$ cat config.mk
export PLATFORM = asap7
export DESIGN_NAME = name_entry_buffer
export DESIGN_NICKNAME = d
export VERILOG_FILES = /design/src/rtl/name_entry_buffer.sv
export SDC_FILE = /design/constraint.sdc
export NUM_CORES = 1
export LEC_CHECK = 0
export ABC_AREA = 0
export BUFFER_PORTS_ARGS = -buffer_cell BUFx2_ASAP7_75t_R
export CAP_MARGIN = 0
export CORE_ASPECT_RATIO = 1.2
export CORE_MARGIN = 2
export CORE_UTILIZATION = 62
export CORNER = BC
export DETAILED_ROUTE_END_ITERATION = 10
export PLACE_DENSITY = 0.9
export RECOVER_POWER = 50
export SLEW_MARGIN = 25
export SYNTH_ARGS = -nofsm -noshare
export SYNTH_HDL_FRONTEND = slang
export SYNTH_SLANG_ARGS = --single-unit
$ cat constraint.sdc
# times in ps, capacitances in fF
create_clock -name CLOCK_50 -period 325 [get_ports CLOCK_50]
set_input_delay 32.5 -clock CLOCK_50 [delete_from_list [all_inputs] [get_ports CLOCK_50]]
set_output_delay 32.5 -clock CLOCK_50 [all_outputs]
set_load 0.5 [all_outputs]
$ cat src/rtl/name_entry_buffer.sv
// Debounced push-button front end feeding a fixed-depth character buffer
// that the name scroller reads through a registered read port.
`timescale 1ns/1ps

module name_entry_buffer_debounce #(
    parameter int DEBOUNCE_CYCLES = 500000
) (
    input  logic clk,
    input  logic rst_n,
    input  logic key_n,
    output logic press
);
    localparam int CW = $clog2(DEBOUNCE_CYCLES + 1);
    localparam logic [CW-1:0] CNT_LAST = CW'(DEBOUNCE_CYCLES - 1);

    typedef enum logic [1:0] {RELEASED, PRESS_PEND, PRESSED, REL_PEND} state_t;

    state_t        state, state_next;
    logic [CW-1:0] cnt, cnt_next;
    logic          sync_1, sync_2;

    always_ff @(posedge clk or negedge rst_n) begin
        if (!rst_n) begin
            sync_1 <= 1'b1;
            sync_2 <= 1'b1;
        end else begin
            sync_1 <= key_n;
            sync_2 <= sync_1;
        end
    end

    always_ff @(posedge clk or negedge rst_n) begin
        if (!rst_n) begin
            state <= RELEASED;
            cnt   <= '0;
        end else begin
            state <= state_next;
            cnt   <= cnt_next;
        end
    end

    always_comb begin
        state_next = state;
        cnt_next   = cnt;
        case (state)
            RELEASED: begin
                if (!sync_2) begin
                    state_next = PRESS_PEND;
                    cnt_next   = '0;
                end
            end
            PRESS_PEND: begin
                if (sync_2)
                    state_next = RELEASED;
                else if (cnt == CNT_LAST)
                    state_next = PRESSED;
                else
                    cnt_next = cnt + CW'(1);
            end
            PRESSED: begin
                if (sync_2) begin
                    state_next = REL_PEND;
                    cnt_next   = '0;
                end
            end
            REL_PEND: begin
                if (!sync_2)
                    state_next = PRESSED;
                else if (cnt == CNT_LAST)
                    state_next = RELEASED;
                else
                    cnt_next = cnt + CW'(1);
            end
            default: state_next = RELEASED;
        endcase
    end

    // The press event is the PRESS_PEND -> PRESSED transition itself, so it lasts one cycle.
    always_comb begin
        press = (state == PRESS_PEND) && !sync_2 && (cnt == CNT_LAST);
    end
endmodule

module name_entry_buffer #(
    parameter int DEPTH = 8,
    parameter int CHAR_W = 5,
    parameter int DEBOUNCE_CYCLES = 500000,
    localparam int AW = $clog2(DEPTH)
) (
    input  logic              CLOCK_50,
    input  logic              RESET_N,
    input  logic              key_add_n,
    input  logic              key_del_n,
    input  logic              key_clr_n,
    input  logic [CHAR_W-1:0] char_in,
    input  logic [AW-1:0]     rd_addr,
    output logic [CHAR_W-1:0] rd_char,
    output logic [AW:0]       length,
    output logic              full,
    output logic              empty,
    output logic              wr_pulse,
    output logic              err_pulse
);
    localparam logic [AW:0] LEN_FULL = (AW+1)'(DEPTH);
    localparam logic [AW:0] LEN_ONE  = (AW+1)'(1);

    logic              add_ev, del_ev, clr_ev;
    logic [CHAR_W-1:0] entries [DEPTH];
    logic [AW-1:0]     tail_idx, last_idx;

    name_entry_buffer_debounce #(.DEBOUNCE_CYCLES(DEBOUNCE_CYCLES)) u_db_add (
        .clk(CLOCK_50), .rst_n(RESET_N), .key_n(key_add_n), .press(add_ev)
    );
    name_entry_buffer_debounce #(.DEBOUNCE_CYCLES(DEBOUNCE_CYCLES)) u_db_del (
        .clk(CLOCK_50), .rst_n(RESET_N), .key_n(key_del_n), .press(del_ev)
    );
    name_entry_buffer_debounce #(.DEBOUNCE_CYCLES(DEBOUNCE_CYCLES)) u_db_clr (
        .clk(CLOCK_50), .rst_n(RESET_N), .key_n(key_clr_n), .press(clr_ev)
    );

    // Low AW bits of length address the next free slot; minus one wraps to DEPTH-1 when full.
    assign tail_idx = length[AW-1:0];
    assign last_idx = tail_idx - AW'(1);
    assign full     = (length == LEN_FULL);
    assign empty    = (length == '0);

    always_ff @(posedge CLOCK_50 or negedge RESET_N) begin
        if (!RESET_N) begin
            for (int unsigned i = 0; i < DEPTH; i++)
                entries[i] <= '0;
            length    <= '0;
            wr_pulse  <= 1'b0;
            err_pulse <= 1'b0;
        end else begin
            wr_pulse  <= 1'b0;
            err_pulse <= 1'b0;
            if (clr_ev) begin
                for (int unsigned i = 0; i < DEPTH; i++)
                    entries[i] <= '0;
                length   <= '0;
                wr_pulse <= 1'b1;
            end else if (del_ev) begin
                if (!empty) begin
                    entries[last_idx] <= '0;
                    length            <= length - LEN_ONE;
                    wr_pulse          <= 1'b1;
                end else begin
                    err_pulse <= 1'b1;
                end
            end else if (add_ev) begin
                if (!full) begin
                    entries[tail_idx] <= char_in;
                    length            <= length + LEN_ONE;
                    wr_pulse          <= 1'b1;
                end else begin
                    err_pulse <= 1'b1;
                end
            end
        end
    end

    always_ff @(posedge CLOCK_50 or negedge RESET_N) begin
        if (!RESET_N)
            rd_char <= '0;
        else
            rd_char <= ({1'b0, rd_addr} < length) ? entries[rd_addr] : '0;
    end
endmodule

==> Yosys cells after proc, flatten, opt, wreduce, memory -nomap -nowiden <==
Cells that the tools add are included.
{ "totals": {"mem_bits_ro": 0, "latch_bits": 0, "n_memories": 0, "out_inout_bits": 13, "ram_bits": 0, "reg_bits": 120, "word_cells": 165} }
{ "classes": {"bitwise_logic": 5, "eq_ne": 33, "mul": 0, "reduce_logical": 23, "muxes": 68, "order_cmp": 6, "n_shift": 0, "div": 0, "addsub": 6} }
{ "op_table": {"columns": ["op", "n"], "rows": [
  ["19-bit 2-to-1 mux", 15],
  ["19-bit one-hot mux with 4 select lines", 3],
  ["40-bit 2-to-1 mux", 5],
  ["19-bit by 1-bit adder with 19-bit output (second input constant)", 3],
  ["19-bit == test (second input constant)", 3],
  ["40-bit bitwise AND", 1],
  ["40-bit bitwise mux", 1],
  ["40-bit NOT", 1],
  ["2-bit 2-to-1 mux", 18],
  ["5-bit demux with 3-bit select", 2],
  ["5-bit 2-to-1 mux", 5],
  ["2-bit one-hot mux with 4 select lines", 3],
  ["4-bit AND reduction", 6],
  ["4-bit 2-to-1 mux", 5],
  ["5-bit binary-select mux with 3-bit select", 1],
  ["2-bit == test (second input constant)", 6],
  ["4-bit >= comparator (second input constant)", 3],
  ["2-bit by 1-bit inequality test with 1-bit output (second input constant)", 6],
  ["2-bit inequality test (second input constant)", 6],
  ["3-bit by 1-bit inequality test with 1-bit output (second input constant)", 4],
  ["3-bit NOT with 4-bit output", 3],
  ["1-bit 2-to-1 mux", 10],
  ["3-bit inequality test (second input constant)", 3],
  ["1-bit logical AND", 8],
  ["other kinds (13)", 20]
]} }

==> Logic depth before layout (Yosys ltp) <==
Gate-level depths: netlist (run 1).
{ "depth": {"ltp_word": 11, "ltp_mapped": 10, "ltp_nobuf": 8} }

==> Cells and area by module <==
Synthesis (run 1) repeated with hierarchy kept, for this count alone.
{ "hier_totals": {"cells_unflattened": 796, "area_unflattened_um2": 110.852} }
{ "modules_own_cells": {"columns": ["mod", "n_inst", "cells_per_inst", "seq_area_each_um2", "area_each_um2"], "rows": [
  ["name_entry_buffer", 1, 375, 19.333, 51.861],
  ["name_entry_buffer_debounce at u_db_add ...", 2, 142, 8.719, 19.683],
  ["name_entry_buffer_debounce at u_db_del", 1, 137, 8.719, 19.625]
]} }

==> Worst setup path after synthesis (run 1) <==
No wires, ideal clock.
{ "synth_timing": {"path_type": "register to register", "start": "reg u_db_clr.cnt[2]", "end": "reg u_db_clr.cnt[12]", "required_ps": 310.0, "arrival_ps": 264.2, "stages_incl_launch_ff": 10, "synth_period_minus_slack_ps": 279.1, "path_slack_ps": 45.9, "n_path_buf": 1, "cell_sequence": "DFFASRHQNx1 > OR5x2 > OR5x1 > OR3x2 > NAND2x2 > INVx4 > BUFx6f > NAND2x1 > XNOR2x2 > AOI21x1"} }
{ "synth_between": {"elab_chain_len": 4, "elab_cells_between_ends": 6, "cone_classes": "add/sub: 1; eq/ne: 1; mux: 4"} }
{ "synth_rtl": {"columns": ["element", "line_no", "rtl"], "rows": [
  ["from (decl)", "19", "logic [CW-1:0] cnt, cnt_next;"],
  ["from (signal assigned)", "38", "cnt <= cnt_next;"],
  ["19-bit by 1-bit adder with 19-bit output / 19-bit == test (equally long branches)", null, null],
  ["19-bit 2-to-1 mux (*)", "55, 69", null],
  ["19-bit 2-to-1 mux (on tied branches)", "67, 53", null],
  ["19-bit one-hot mux with 4 select lines (*)", "45", "case (state)"]
]} }
Mark *: on every way between the ends. The rest lies on a longest branch, timed or not. The select of a mux whose other input is x is not followed.
A chain may end at the register's enable or synchronous reset.

==> Final worst setup path (run 1) <==
{ "layout_timing": {"start": "reg u_db_clr.cnt[3]", "end": "reg u_db_clr.cnt[12]"} }
Same word-level chain as after synthesis.

==> results.cfg, run 1 <==
[run_status]
status = complete, no violations

[placed_design]
gp_congestion = 0.601
place_hpwl_mm = 1.39
io_buffers = 25

[worst_setup_path]
rr_endpoint = u_db_clr.cnt[12]$_DFFE_PN0P_
rr_startpoint = u_db_clr.cnt[3]$_DFFE_PN0P_
worstPathMaxFanout = 22
cp_slowest_stage_delay_ps = 51
start_kind = flop
crit_path_top_delay_cell = OR5x2
worstSetupPathType = flop to flop
cp.arrival_ps = 360
worstPathRequired_ps = 371
reg2reg_depth = 8
end_kind = flop
crit_chain = OR5x2 -> OR5x1 -> OR3x2 -> NAND2x2 -> INVx4 -> NAND2x1 -> XNOR2x2 -> AOI21x1
r2r_setup_slack_ps = 10

[floorplanning]
dieArea_um2 = 276
io_pins = 26
num_rows = 50
start_util_pct = 64.0
die_x_um = 15.5
fp.coreArea_um2 = 154
die_h_um = 17.8

[sta]
grt_setup_unrepaired = false
drv_slew = 0
fin_crit_ps = 315
slew_headroom_pct = 24.7
finalSetupTns_ps = 0
worst_slew_pin_slew_ps = 241
clock_skew_ps = 4.92
final.period_utilization_pct = 96.8
hold_violations = 0
clock.fmax_ghz = 3.18
setup_viol = 0

[clock_tree]
postCtsSetupBuffers = 0
clk_latency_ps = 63
cts_tree = done
clk_pin_slew_ps = 12
clock_sinks = 120
clock_path_buffers = 2
cts_root_buf = BUFx4
cts_buffers = 17
ctsHtreeMaxLevel = 4

[yosys]
yosysUniqueCellTypes = 43
yosys.area.top_type = DFFASRHQNx1
synth_area_um2 = 98.4
yosysWarnings = 1
avgSynthCellArea_um2 = 0.146
netlist_top_cells_area = DFFASRHQNx1 46%, NAND2x1 5.1%, OR3x1 3.9%, AND3x1 3.8%, INVx1 3.4%
seq_area_frac_synth_pct = 46.2
syn_inst = 672
ys_ff_latch = 120
synth_top_area_share_pct = 46.2

[route]
wire_per_inst_um = 2.02
drc = 0
drt_wl_total_mm = 1.91
vias_per_cell = 7.50
firstDrtPassIters = 4
dr.first_iter.drc_count = 298
vias = 7090
final_antenna_net_count = 0

[power]
clock_power_share_pct = 55.9
powerDensity_mw_per_mm2 = 10300
seqPwrFrac_pct = 34.4
netSwitchingFraction_pct = 27.9
comb_power_share_pct = 9.7
p_leak_nw = 58.8
ir_worst_vdd_mv = 4.36
intPower_w = 0.000840
switchingPower_w = 0.000326

[global_routing]
gr-total-overflow = 0
track_usage_pct = 8.41
grt_max_degree = 57
grt_pass1_vias = 6499
grt_first_pass_wirelength_mm = 3.10

[finish]
drive_above_1_share_pct = 23.7
antenna_cells = 0
final_nets = 846
fin_util_pct = 73.7
area_delta_synth_final_pct = 15.2

[hold_path]
hold_depth = 4
hp-start = key_del_n
hold_path_class = input port to flop
min_to = u_db_del.sync_1$_DFF_PN1_

[job]
cap_violations = 0
[cells in the mapped netlist (all sizes together)]
cell type / count
AND3: 43
OA31: 1
AOI21: 4
XOR2: 9
XNOR2: 14
AO22: 12
AND4: 20
AO21: 31
NOR2: 22
BUF: 31
AO32: 1
OR3: 46
OAI21: 18
OAI22: 20
AND2: 21
FA: 1
OR2: 13
OR5: 12
OA211: 24
AND5: 10
MAJ: 2
OR4: 25
AOI211: 6
NAND2: 58
NAND3: 2
DFFASRHQN: 120
OA21: 17
NOR3: 7
TIEHI: 1
AO221: 3
INV: 78
[metal layers]
| metal | global-route usage (%) | wire length [um] |
|---|---|---|
| M2 | 17.5 | 600 |
| M3 | 18.7 | 1050 |
| M4 | 2.31 | 211 |
| M5 | 2.16 | 43 |
| M6 | 0 | 0 |
| M7 | 0 | 0 |
[final cells by class]
cell class,count,area [um2]
clock buffers,24,4.67
clock inverters,8,0.685
fillers,688,40.5
inverters,78,3.46
multi-input cells,442,47.0
flip-flops and latches,120,45.5
well taps,100,2.92
tie cells,120,5.25
repair buffers,53,3.92
[power groups by stage]
| stage | Combinational [W] | Sequential (W) | Clock [W] |
|---|---|---|---|
| detailed placement | 0.000107 | 0.000408 | 0 |
| finish | 0.000114 | 0.000401 | 0.000651 |
| global route | 0.000119 | 0.000402 | 0.000674 |
| CTS | 0.000112 | 0.000400 | 0.000653 |
| global placement | 0.000105 | 0.000407 | 0 |
| floorplan | 0.0000851 | 0.000407 | 0 |
[worst max-delay path: cells and delay by family (launching register included)]
kind            cells  cell delay, ps
compound gates      1               9
buf+inv             1              25
flops               1              51
xor+xnor            1              28
simple gates        5             179
[what timing repair did]
| action | in CTS | in global routing |
|---|---|---|
| hold buffers | 20 | 1 |
| gates resized for setup | 0 | 0 |
| endpoints found under the hold margin | 56 | 3 |
[kinds of logic (layout without fill, tap and decap cells)]
group / count (synthesis) / after routing / share of synthesized area, %
AOI/OAI and AO/OA: 137 / 137 / 16.5
buffers and inverters: 109 / 163 / 5.99
xor gates and xnor gates: 23 / 23 / 3.78
other: 1 / 120 / 0.0445
DFF: 120 / 120 / 46.2
and+or+nand+nor: 279 / 279 / 27.0
adders and majority gates: 3 / 3 / 0.474
[per-stage QoR]
step	power, W	hold WS, ps	cells	instance area, um2	setup slack [ps]
final	0.00117	3.91	945	113	10.4
after global routing	0.00119	2.15	945	113	7.46
after CTS	0.00117	2.76	944	113	16.7
after detailed placement	0.000515	31.9	892	107	21.7
after global placement	0.000512	31.0	892	107	27.9
after floorplan	0.000492	6.71	791	104	45.9
[worst max-delay path by stage]
stage / endpoint / cells after the start / slack (ps) / from
final: u_db_clr.cnt[12]$_DFFE_PN0P_ / 8 / 10 / u_db_clr.cnt[3]$_DFFE_PN0P_
after global routing: u_db_clr.cnt[12]$_DFFE_PN0P_ / 8 / 7 / u_db_clr.cnt[3]$_DFFE_PN0P_
after CTS: u_db_clr.cnt[12]$_DFFE_PN0P_ / 8 / 17 / u_db_clr.cnt[3]$_DFFE_PN0P_
after detailed placement: u_db_clr.cnt[12]$_DFFE_PN0P_ / 8 / 22 / u_db_clr.cnt[3]$_DFFE_PN0P_
after global placement: u_db_clr.cnt[12]$_DFFE_PN0P_ / 8 / 28 / u_db_clr.cnt[3]$_DFFE_PN0P_
after floorplan: u_db_clr.cnt[12]$_DFFE_PN0P_ / 9 / 46 / u_db_clr.cnt[2]$_DFFE_PN0P_
[registers in the layout, summed over array words and instances, names as in the netlist]
| register | count |
|---|---|
| u_db_del.state | 2 |
| u_db_del.sync_1 | 1 |
| rd_char | 5 |
| u_db_add.cnt | 19 |
| u_db_clr.sync_2 | 1 |
| err_pulse | 1 |
| u_db_del.sync_2 | 1 |
| length | 4 |
| u_db_clr.state | 2 |
| entries | 40 |
| u_db_add.sync_1 | 1 |
| u_db_del.cnt | 19 |
| wr_pulse | 1 |
| u_db_add.sync_2 | 1 |
| u_db_add.state | 2 |
| u_db_clr.sync_1 | 1 |
| u_db_clr.cnt | 19 |
[cells in the final DEF, fill, tap and decap left out, types with 21 or more instances in the layout]
master,count
INVx1,77
AND3x1,43
OA211x2,24
OR4x1,23
BUFx2,50
NOR2x1,22
OR3x1,44
DFFASRHQNx1,120
AND2x2,21
NAND2x1,57
AO21x1,31
TIEHIx1,120
(Power assumes the default switching activity.)
==> run 2, diff against run 1 <==
PLACE_DENSITY = unset   (was 0.9)
PLACE_DENSITY_LB_ADDON = 0.12   (was unset)
SETUP_SLACK_MARGIN = 15.0   (was unset)
==> run 2 against run 1 <==
Compared with the run above:
- combinational power fell by 4%
- wire length shrank 0.79%
- sequential power about the same
- non-clock buffer count up 2
- die area unchanged
- critical path type unchanged
- largest cell class unchanged
==> results.cfg, run 2 (synthesis results as in run 1) <==
[power]
netSwitchingFraction_pct = 28.4
intPower_w = 0.000826
seqPwrFrac_pct = 34.8
clock_power_share_pct = 55.7
comb_power_share_pct = 9.5
total_power_w = 0.00115
ir_worst_vdd_mv = 4.00
p_leak_nw = 58.9
powerDensity_mw_per_mm2 = 10200
switchingPower_w = 0.000328

[finish]
antenna_cells = 0
top_register = entries
area_delta_synth_final_pct = 15.3
fill_cells = 757
final_cell_mix = 120 x DFFASRHQNx1, 120 x TIEHIx1, 77 x INVx1
regArea_um2 = 45.5
multi_input_area_um2 = 47.0
fin_util_pct = 73.7
drive_above_1_share_pct = 23.8
largest_register_ffs = 40
final_nets = 848

[route]
drc = 0
dr.first_iter.drc_count = 248
vias_per_cell = 7.38
drt_wl_total_mm = 1.89
wire_per_inst_um = 2.00
final_antenna_net_count = 0
vias = 6987
firstDrtPassIters = 4

[global_routing]
gr-total-overflow = 0
grt_max_degree = 59
grt_pass1_vias = 6480
grt_first_pass_wirelength_mm = 3.10
track_usage_pct = 8.45

[placed_design]
gp_congestion = 0.602
place_hpwl_mm = 1.39
io_buffers = 25
pre_cts_ws_ps = 35.8

[clock_tree]
cts_root_buf = BUFx4
clock_sinks = 120
clock_path_buffers = 2
clk_pin_slew_ps = 11
ctsHtreeMaxLevel = 4
cts_tree = done
cts_buffers = 17
ctsResizeCount = 0
clk_latency_ps = 64

[floorplanning]
io_pins = 26
start_util_pct = 64.0
die_x_um = 15.5
die_h_um = 17.8
dieArea_um2 = 276
fp.coreArea_um2 = 154
num_rows = 50

[worst_setup_path]
worstPathMaxFanout = 22
end_kind = flop
start_kind = flop
worstSetupPathType = flop to flop
cp.arrival_ps = 343
rr_startpoint = u_db_clr.cnt[2]$_DFFE_PN0P_
worstPathRequired_ps = 371
reg2reg_depth = 8
rr_endpoint = u_db_clr.cnt[18]$_DFFE_PN0P_
r2r_setup_slack_ps = 28

[sta]
final.period_utilization_pct = 91.3
finalSetupTns_ps = 0
fin_crit_ps = 297
drv_slew = 0
grt_setup_unrepaired = false
worst_slew_pin_slew_ps = 206
setup_viol = 0
clock.fmax_ghz = 3.37
finalWorstSetupSlack_ps = 28.3
slew_headroom_pct = 35.7
clock_skew_ps = 6.51
hold_violations = 0

[hold_path]
min_to = u_db_del.sync_1$_DFF_PN1_
hold_path_class = input port to flop
hold_depth = 4
hp-start = key_del_n

[run_status]
status = complete, no violations

[job]
cap_violations = 0
[run 2: what timing repair did]
| action | 4_1_cts | 5_1_grt |
|---|---|---|
| hold endpoints to repair | 32 | 0 |
| setup buffers | 0 | 0 |
| hold buffers | 20 | 0 |
[run 2: layout make-up]
class | count | share of cell area, %
Timing Repair Buffer | 55 | 3.61
Clock buffer | 23 | 3.96
Tie cell | 120 | 4.63
Multi-Input combinational cell | 442 | 41.4
Clock inverter | 9 | 0.656
Inverter | 78 | 3.05
Sequential cell | 120 | 40.1
Tap cell | 100 | 2.57
[run 2: worst max-delay path: stages, from the launching register on]
cell and delay [ps]:
DFFASRHQNx1 54, OR5x2 51, OR5x1 45, OR3x2 35, NAND2x2 15, INVx4 15, AND4x2 22, XNOR2x2 20
AND2x2 14
[run 2: power groups by stage]
stage | clock, W | sequential, W | combinational, W
after floorplan | 0 | 0.000407 | 0.0000851
after global placement | 0 | 0.000409 | 0.000102
after detailed placement | 0 | 0.000410 | 0.000104
after CTS | 0.000644 | 0.000402 | 0.000109
after global routing | 0.000667 | 0.000403 | 0.000115
final | 0.000643 | 0.000402 | 0.000110
[run 2: per-layer routing]
metal	routed length (um)	share of wire [%]	global-route usage, %
M2	649	34	18.2
M6	0	0	0
M7	0	0	0
M5	49	2.6	2.42
M4	175	9.2	2.09
M3	1020	54	18.3
[run 2: how the worst max path moves through the flow]
stage	from	endpoint	slack, ps
after floorplan	u_db_clr.cnt[2]$_DFFE_PN0P_	u_db_clr.cnt[12]$_DFFE_PN0P_	46
after global placement	u_db_clr.cnt[2]$_DFFE_PN0P_	u_db_clr.cnt[12]$_DFFE_PN0P_	42
after detailed placement	u_db_clr.cnt[2]$_DFFE_PN0P_	u_db_clr.cnt[12]$_DFFE_PN0P_	36
after CTS	u_db_clr.cnt[2]$_DFFE_PN0P_	u_db_clr.cnt[12]$_DFFE_PN0P_	32
after global routing	u_db_clr.cnt[2]$_DFFE_PN0P_	u_db_clr.cnt[12]$_DFFE_PN0P_	22
final	u_db_clr.cnt[2]$_DFFE_PN0P_	u_db_clr.cnt[18]$_DFFE_PN0P_	28
[run 2: metrics by stage]
stage / hold WS (ps) / cells / area, um2
floorplan: 6.71 / 791 / 104
global placement: 30.9 / 895 / 107
detailed placement: 31.8 / 895 / 107
CTS: 1.91 / 947 / 113
global route: 1.38 / 947 / 113
finish: 4.55 / 947 / 113
==> run 3, diff against run 2 <==
clock period = 385 ps   (was 325 ps; I/O delays follow)
==> run 3 against run 2 <==
Compared with the run above:
- count of clock-buffer cells in the layout increased by 2
- clock skew decreased by 2.1 ps
- sequential power decreased by 15%
- via count increased by 0.50%
- largest power group unchanged
==> results.cfg, run 3 (synthesis results as in run 1) <==
[global_routing]
grt_first_pass_wirelength_mm = 3.06
gr-usage-m4_pct = 1.92
gr-total-overflow = 0
grt_busiest_layer = M2
use_m3_pct = 17.4
track_usage_pct = 8.29
m2_usage_pct = 18.4
grt_max_degree = 60
grt_pass1_vias = 6366

[clock_tree]
clk_pin_slew_ps = 11
clock_sinks = 120
postCtsSetupBuffers = 0
cts_buffers = 17
ctsHtreeMaxLevel = 4
clock_path_buffers = 2
ctsResizeCount = 0
cts_root_buf = BUFx4
cts_tree = done
clk_latency_ps = 62
holdBufCountCts = 13

[worst_setup_path]
cp.arrival_ps = 364
end_kind = flop
worstSetupPathType = flop to flop
worstPathRequired_ps = 430
worstPathMaxFanout = 22
start_kind = flop

[route]
vias_per_cell = 7.53
wl_m4_um = 174
wl_m3_um = 986
vias = 7022
final_antenna_net_count = 0
dr.first_iter.drc_count = 272
drt-m2-wl_um = 655
firstDrtPassIters = 4
drc = 0
drt_wl_total_mm = 1.87
wire_per_inst_um = 2.01

[floorplanning]
start_util_pct = 64.0
fp.coreArea_um2 = 154
die_h_um = 17.8
num_rows = 50
die_x_um = 15.5
io_pins = 26
dieArea_um2 = 276

[sta]
clock_skew_ps = 4.38
drv_slew = 0
worst_slew_pin_slew_ps = 243
finalWorstSetupSlack_ps = 66.2
setup_viol = 0
finalSetupTns_ps = 0
grt_setup_unrepaired = false
hold_violations = 0
clock.fmax_ghz = 3.14
fin_crit_ps = 319
slew_headroom_pct = 24.0
final.period_utilization_pct = 82.8

[power]
p_leak_nw = 58.0
powerDensity_mw_per_mm2 = 8680
ir_worst_vdd_mv = 2.77

[finish]
final_nets = 836
top_register = entries
drive_above_1_share_pct = 22.6
antenna_cells = 0
stdcell_area_um2 = 112
largest_register_ffs = 40
area_delta_synth_final_pct = 14.3
final_cell_mix = 120 x DFFASRHQNx1, 120 x TIEHIx1, 77 x INVx1

[job]
cap_violations = 0

[placed_design]
io_buffers = 25
pre_cts_ws_ps = 75.9
place_hpwl_mm = 1.38
gp_congestion = 0.618
dpl_cell_area_um2 = 106

[hold_path]
hold_path_class = input port to flop

[run_status]
status = complete, no violations
## run 3: cell types whose count changed in the layout (fill, tap and decap cells not counted), sizes merged
cell  delta
INV      -4
BUF     -10
## run 3: layout make-up
| class | count | area [um2] |
|---|---|---|
| Fill cell | 785 | 41.3 |
| Clock buffer | 25 | 4.88 |
| Inverter | 78 | 3.46 |
| Multi-Input combinational cell | 442 | 47.0 |
| Tap cell | 100 | 2.92 |
| Tie cell | 120 | 5.25 |
| Sequential cell | 120 | 45.5 |
| Timing Repair Buffer | 43 | 3.15 |
| Clock inverter | 5 | 0.394 |
## run 3: metrics by stage
stage,total power [W],std cells,hold WS [ps],util [%]
finish,0.000976,933,4.77,73.1
detailed placement,0.000433,889,31.4,69.1
global route,0.00100,933,2.09,73.1
floorplan,0.000415,791,12.7,-
CTS,0.000979,932,1.55,73.1
global placement,0.000431,889,31.0,69.1
## run 3: metal layers
layer  part of all wire, %  up-vias
M4                     9.3       59
M3                      53      452
M6                       0        2
M7                   0.053        -
M1                       -     2555
M2                      35     3952
M5                     2.8        2
## run 3: worst paths after layout
check                      depth (start not counted)                      endpoint                   startpoint  slack [ps]
max                                                8  u_db_clr.cnt[12]$_DFFE_PN0P_  u_db_clr.cnt[2]$_DFFE_PN0P_          66
min                                                3       entries[33]$_DFFE_PN0P_                   char_in[3]           5
max reg2reg                                        8  u_db_clr.cnt[12]$_DFFE_PN0P_  u_db_clr.cnt[2]$_DFFE_PN0P_          66
min reg2reg                                        1     u_db_clr.sync_2$_DFF_PN1_    u_db_clr.sync_1$_DFF_PN1_          31
max in group asynchronous                          3  u_db_clr.cnt[12]$_DFFE_PN0P_                      RESET_N         235
min in group asynchronous                          2   u_db_add.cnt[2]$_DFFE_PN0P_                      RESET_N          19
## run 3: report_power, final
part	switching [W]	leakage [nW]	internal, W
registers	0.0000160	13.1	0.000324
logic	0.0000556	40.1	0.0000355
clock network	0.000190	4.85	0.000356
## run 3: worst max-delay path: stages (launching register included)
cell         delay, ps
DFFASRHQNx1         55
OR5x2               52
OR5x1               45
OR3x2               35
NAND2x2             27
INVx4               25
NAND2x1             20
XNOR2x2             28
AOI21x1              9
